--- config.mk ---
export PLATFORM = asap7
export DESIGN_NAME = countdown_sequencer
export DESIGN_NICKNAME = d
export VERILOG_FILES = /design/src/rtl/countdown_sequencer.sv
export SDC_FILE = /design/constraint.sdc
export NUM_CORES = 1
export LEC_CHECK = 0
export ABC_CLOCK_PERIOD_IN_PS = 280
export BUFFER_PORTS_ARGS = -buffer_cell BUFx2_ASAP7_75t_R
export CORE_MARGIN = 1.5
export CORE_UTILIZATION = 40
export CORNER = BC
export CTS_BUF_LIST = BUFx2_ASAP7_75t_R BUFx4_ASAP7_75t_R BUFx8_ASAP7_75t_R
export CTS_CLUSTER_DIAMETER = 40
export DETAILED_ROUTE_END_ITERATION = 6
export HOLD_SLACK_MARGIN = 3.0
export PLACE_DENSITY = 0.72
export SETUP_SLACK_MARGIN = 30.0
export SYNTH_ARGS = -nofsm -noshare
export SYNTH_HDL_FRONTEND = slang
export SYNTH_SLANG_ARGS = --single-unit
export TNS_END_PERCENT = 30
--- constraint.sdc ---
# times in ps, capacitances in fF
create_clock -name clk -period 280 [get_ports clk]
set_input_delay 56 -clock clk [delete_from_list [all_inputs] [get_ports clk]]
set_output_delay 56 -clock clk [all_outputs]
set_load 10 [all_outputs]
--- src/rtl/countdown_sequencer.sv ---
// Sequencer that drives a 4-bit loadable down-counter: loads a start value,
// paces decrements with a prescaler and reports completion on the zero flag.
module countdown_sequencer #(
  parameter int PRESCALE_W = 8
) (
  input  logic                  clk,
  input  logic                  rst,
  input  logic                  start_valid,
  output logic                  start_ready,
  input  logic [3:0]            start_value,
  input  logic [PRESCALE_W-1:0] tick_div,
  input  logic                  pause,
  input  logic                  abort,
  input  logic                  zero,
  output logic                  latch,
  output logic [3:0]            load_value,
  output logic                  dec,
  output logic                  busy,
  output logic                  done,
  output logic [3:0]            dec_count
);

  typedef enum logic [1:0] {
    S_IDLE,
    S_LOAD,
    S_RUN,
    S_DONE
  } state_t;

  localparam logic [PRESCALE_W-1:0] PRESC_ZERO = '0;
  localparam logic [PRESCALE_W-1:0] PRESC_ONE  = PRESCALE_W'(1);

  state_t                  state_q, state_d;
  logic [PRESCALE_W-1:0]   presc_q, presc_d;
  logic [PRESCALE_W-1:0]   div_q, div_d;
  logic [3:0]              val_q, val_d;
  logic [3:0]              dec_count_q, dec_count_d;

  always_ff @(posedge clk) begin
    if (rst) begin
      state_q     <= S_IDLE;
      presc_q     <= PRESC_ZERO;
      div_q       <= PRESC_ZERO;
      val_q       <= 4'd0;
      dec_count_q <= 4'd0;
    end else begin
      state_q     <= state_d;
      presc_q     <= presc_d;
      div_q       <= div_d;
      val_q       <= val_d;
      dec_count_q <= dec_count_d;
    end
  end

  // In RUN, abort beats pause, pause beats zero, and zero beats a prescaler tick.
  always_comb begin
    state_d     = state_q;
    presc_d     = presc_q;
    div_d       = div_q;
    val_d       = val_q;
    dec_count_d = dec_count_q;
    start_ready = 1'b0;
    busy        = 1'b1;
    latch       = 1'b0;
    dec         = 1'b0;
    done        = 1'b0;

    case (state_q)
      S_IDLE: begin
        start_ready = 1'b1;
        busy        = 1'b0;
        if (start_valid) begin
          val_d       = start_value;
          div_d       = tick_div;
          dec_count_d = 4'd0;
          state_d     = S_LOAD;
        end
      end

      // zero is stale until the counter has taken the load, so it is not looked at here
      S_LOAD: begin
        if (abort) begin
          state_d = S_IDLE;
        end else begin
          latch   = 1'b1;
          presc_d = PRESC_ZERO;
          state_d = S_RUN;
        end
      end

      S_RUN: begin
        if (abort) begin
          state_d = S_IDLE;
        end else if (pause) begin
          state_d = S_RUN;
        end else if (zero) begin
          state_d = S_DONE;
        end else if (presc_q == div_q) begin
          dec     = 1'b1;
          presc_d = PRESC_ZERO;
          if (dec_count_q != 4'hF) begin
            dec_count_d = dec_count_q + 4'd1;
          end
        end else begin
          presc_d = presc_q + PRESC_ONE;
        end
      end

      S_DONE: begin
        done    = 1'b1;
        state_d = S_IDLE;
      end

      default: begin
        state_d = S_IDLE;
      end
    endcase
  end

  assign load_value = val_q;
  assign dec_count  = dec_count_q;

endmodule

# == Yosys cells after proc, flatten, opt, wreduce, memory -nomap -nowiden ==
# Index checks and enable logic that the tools add are counted.
# word_totals
regBits,26
input_bits,18
# classes
n_eq_ne,13
mux,29
add_sub_neg,2
n_reduce_logical,7
# op_table
op,n
8-bit 2-to-1 mux,5
4-bit 2-to-1 mux,6
8-bit case mux with 2 select lines,1
"2-bit != test, second input constant",7
1-bit 2-to-1 mux,10
2-bit 2-to-1 mux,5
"8-bit by 1-bit adder with 8-bit output, second input constant",1
8-bit equality test,1
"4-bit != test, second input constant",2
2-bit case mux with 4 select lines,1
4-bit case mux with 2 select lines,1
7-bit AND reduction,1
5-bit AND reduction,1
"4-bit by 1-bit adder with 4-bit output, second input constant",1
"2-bit equality test, second input constant",2
2-bit AND reduction,2
2-bit nonzero test,2
"2-bit by 1-bit equality test with 1-bit output, second input constant",1
2-bit logical NOT,1

# == Logic depth before layout (Yosys ltp) ==
# depth
depth_word,7
ltp_mapped,6

# == Worst setup path before layout ==
# OpenSTA, ideal clock, no wires.
# synth_timing
path_type,register to output
start,register presc_q[3]
end,output dec
t_required_ps,224.0
arrival_time_ps,165.4
slack_ps,58.6
path_stages_with_launch,5
n_path_buf,0
path_cell_list,DFFHQNx1 -> XNOR2x2 -> AND4x1 -> AND2x4 -> AND4x1
# synth_via
elab_chain_len,6
# synth_rtl
item,line,text
start: declaration,34,"logic [PRESCALE_W-1:0] presc_q, presc_d;"
start signal: assignment,48,presc_q <= presc_d;
8-bit equality test,98,end else if (presc_q == div_q) begin
1-bit 2-to-1 mux,98,
1-bit 2-to-1 mux,96,end else if (zero) begin
1-bit 2-to-1 mux,94,end else if (pause) begin
1-bit 2-to-1 mux,92,if (abort) begin
1-bit 2-to-1 mux,68,case (state_q)
end: declaration,17,"output logic dec,"
# No other way between the ends.

# == Final worst setup path ==
# layout_timing
start,register presc_q[7]
end,output dec
# The elaborated chain is that of the path after synthesis.

==> impl_metrics.env <==
export IMPL_path_max_fanout=3
export IMPL_synthAdderAreaFrac_pct=0
export IMPL_cp_start_kind="register"
export IMPL_holdPathEnd="presc_q[0]"
export IMPL_final_common_cell="BUFx2"
export IMPL_r2r_cells=3
export IMPL_path_clk_slew_ps=32
export IMPL_numCtsBuffers=3
export IMPL_hold_class="in -> reg"
export IMPL_drive_above_1_share_pct=48.2
export IMPL_vias=1519
export IMPL_max_freq_mhz=4030
export IMPL_synthTopCellsByArea="DFFHQNx1, OA211x2, XNOR2x2, NAND2x1, INVx1"
export IMPL_synth_nets=168
export IMPL_r2r_start="state_q[0]"
export IMPL_drtIter0Drc=42
export IMPL_peakVddDrop_uv=2230
export IMPL_fin_worst_skew_ps=3.57
export IMPL_ys_types=30
export IMPL_synth_warnings=1
export IMPL_cts_hold_buffers=0
export IMPL_wl_m3_um=177
export IMPL_grt_pass1_vias=1374
export IMPL_wl_per_cell_um=1.63
export IMPL_dr_pass1_iters=4
export IMPL_worstMarginPinSlew_ps=127
export IMPL_gp_congestion=0.517
export IMPL_cts_sinks=26
export IMPL_wl_m4_um=44
export IMPL_netlist_area_leader_share_pct=37.2
export IMPL_maxCapViolations=0
export IMPL_cts_tree="built"
export IMPL_synth_cells=150
export IMPL_synth_comb_area_leader="compound AO/OA/AOI/OAI gates"
export IMPL_ys_ff_latch=26
export IMPL_min_from="rst"
export IMPL_die_area_um2=103
export IMPL_final_util_pct=52.4
export IMPL_num_rows=25
export IMPL_grt_max_degree=22
export IMPL_rrSetupSlack_ps=84
export IMPL_crit_path_end_kind="output pin"
export IMPL_slew_headroom_pct=60.5
export IMPL_io_buffer_count=30
export IMPL_grt_overflow_total=0
export IMPL_synth_avg_cell_area_um2=0.136
export IMPL_io_pins=31
export IMPL_min_path_cells=2
export IMPL_hold_viol_final=0
export IMPL_cp_arrival_ps=192
export IMPL_die_w_um=10.1
export IMPL_synth_compound_area_share_pct=26.1
export IMPL_drc_errors=0
export IMPL_setup_viol=0
export IMPL_mostFrequentLayoutCells="BUFx2, DFFHQNx1, OA211x2"
export IMPL_crit_required_ps=224
export IMPL_maxSlewViolCount=0
export IMPL_wl_m2_um=160
export IMPL_cellPowerDensity_mw_per_mm2=11100
export IMPL_gr_usage_all_layers_pct=4.91
export IMPL_synthXorXnorAreaFrac_pct=7.09
export IMPL_period_share_pct=88.5
export IMPL_rsz0062_at_grt="true"
export IMPL_clk_latency_ps=37
export IMPL_fin_crit_ps=248
export IMPL_yosys_area_top_type="DFFHQNx1"
export IMPL_n_antenna_cell=0
export IMPL_area_delta_synth_final_pct=22.8
export IMPL_syn_area_um2=20.4
export IMPL_criticalPathCategory="reg -> out"
export IMPL_drt_vias_per_instance=6.30
export IMPL_cts_root_buf="BUFx2"
export IMPL_fin_tns_setup_ps=0
export IMPL_fin_nets=211
export IMPL_die_y_um=10.1
export IMPL_fp_coreArea_um2=47.7
export IMPL_initial_core_util_pct=42.6
export IMPL_drt_wl_total_um=394
export IMPL_grt_pass1_wl_um=649
export IMPL_cts_max_path_buffers=2
export IMPL_ant_nets=0
export IMPL_place_hpwl_um=296
export IMPL_outcome="finished clean"
export IMPL_ys_seq_area_share_pct=37.2
export IMPL_synth_simple_area_share_pct=22.9
export IMPL_htree_levels=1
export IMPL_p_leak_nw=15.6
export IMPL_r2r_end="div_q[4]"
export IMPL_dr_max_layer_used="M5"
==> worst max path at each step <==
| stage | start | cells past startpoint | endpoint | slack (ps) |
|---|---|---|---|---|
| 5_1_grt | presc_q[7] | 5 | dec | 25 |
| 3_3_place_gp | presc_q[3] | 5 | dec | 56 |
| 3_5_place_dp | presc_q[3] | 5 | dec | 55 |
| 4_1_cts | presc_q[7] | 5 | dec | 27 |
| 6_report | presc_q[7] | 5 | dec | 32 |
| 2_1_floorplan | presc_q[3] | 4 | dec | 59 |
==> kinds of logic after synthesis <==
family,Yosys count
flip-flops,26
XOR/XNOR,9
AO/OA/AOI/OAI,43
AND/OR/NAND/NOR,49
buffers and inverters,23
==> cell usage after synthesis <==
cell type and number:
AOI21x1 5, AO21x2 2, DFFHQNx1 26, INVx1 15
OA211x2 17, AND2x2 5, AO21x1 5, INVx3 1
AND4x1 5, OR2x2 1, BUFx6f 1, NAND2x1 12
OR4x1 3, OA21x2 3, NOR2x1 7, BUFx2 5
XOR2x2 1, AO211x2 1, XNOR2x2 8, OAI21x1 4
AND5x1 2, OA31x2 2, NAND3x1 1, AND3x1 4
AOI211x1 3, AO221x1 1, OR3x1 6, OR5x1 2
AND2x4 1, BUFx4f 1
==> final cells by class <==
class                   instances  area, µm²
fillers                       233       22.7
multi-input cells             101       11.4
flip-flops and latches         26       7.61
repair buffers                 45       3.57
well taps                      50       1.46
inverters                      16      0.729
clock buffers                   3      0.219
==> registers in the layout, indices dropped and copies added (netlist names) <==
signal / flops
div_q: 8
presc_q: 8
dec_count: 4
load_value: 4
state_q: 2
==> critical path, cell delays in order, from the launching register on <==
cell      delay [ps]
DFFHQNx1          48
XNOR2x2           24
AND4x1            24
AND2x4            16
AND4x1            22
BUFx6f            17
==> where the power goes <==
part           total [mW]  leakage [nW]  switching [mW]  internal (mW)
Clock              0.0558         0.130          0.0410         0.0148
Combinational      0.0696          11.2          0.0363         0.0334
Sequential          0.152          4.33         0.00509          0.147
Total               0.277          15.6          0.0824          0.195
==> per-layer routing <==
| metal | vias to the layer above | GRT usage [%] |
|---|---|---|
| M1 | 616 | - |
| M2 | 803 | 11.2 |
| M3 | 87 | 8.66 |
| M4 | 13 | 2.82 |
| M5 | 0 | 1.33 |
| M6 | 0 | 0 |
| M7 | - | 0 |
==> repair_timing <==
action | CTS | global route
cloned | 0 | 0
resized for setup | 5 | 0
endpoints found under the setup margin | 1 | 1
pin swaps | 4 | 3
setup buffers | 8 | 7
==> stage by stage <==
| stage | power [mW] | worst slack [ps] | std cells | instance area (µm²) | hold WS (ps) |
|---|---|---|---|---|---|
| final | 0.277 | 32.2 | 241 | 25.0 | 31.2 |
| after global routing | 0.284 | 25.4 | 241 | 25.0 | 30.0 |
| after CTS | 0.273 | 27.2 | 234 | 24.4 | 30.8 |
| after detailed placement | 0.220 | 54.8 | 223 | 23.4 | 49.5 |
| after global placement | 0.219 | 56.0 | 223 | 23.4 | 49.0 |
| after floorplan | 0.209 | 58.6 | 150 | 20.4 | 47.7 |
(Power assumes the default switching activity.)
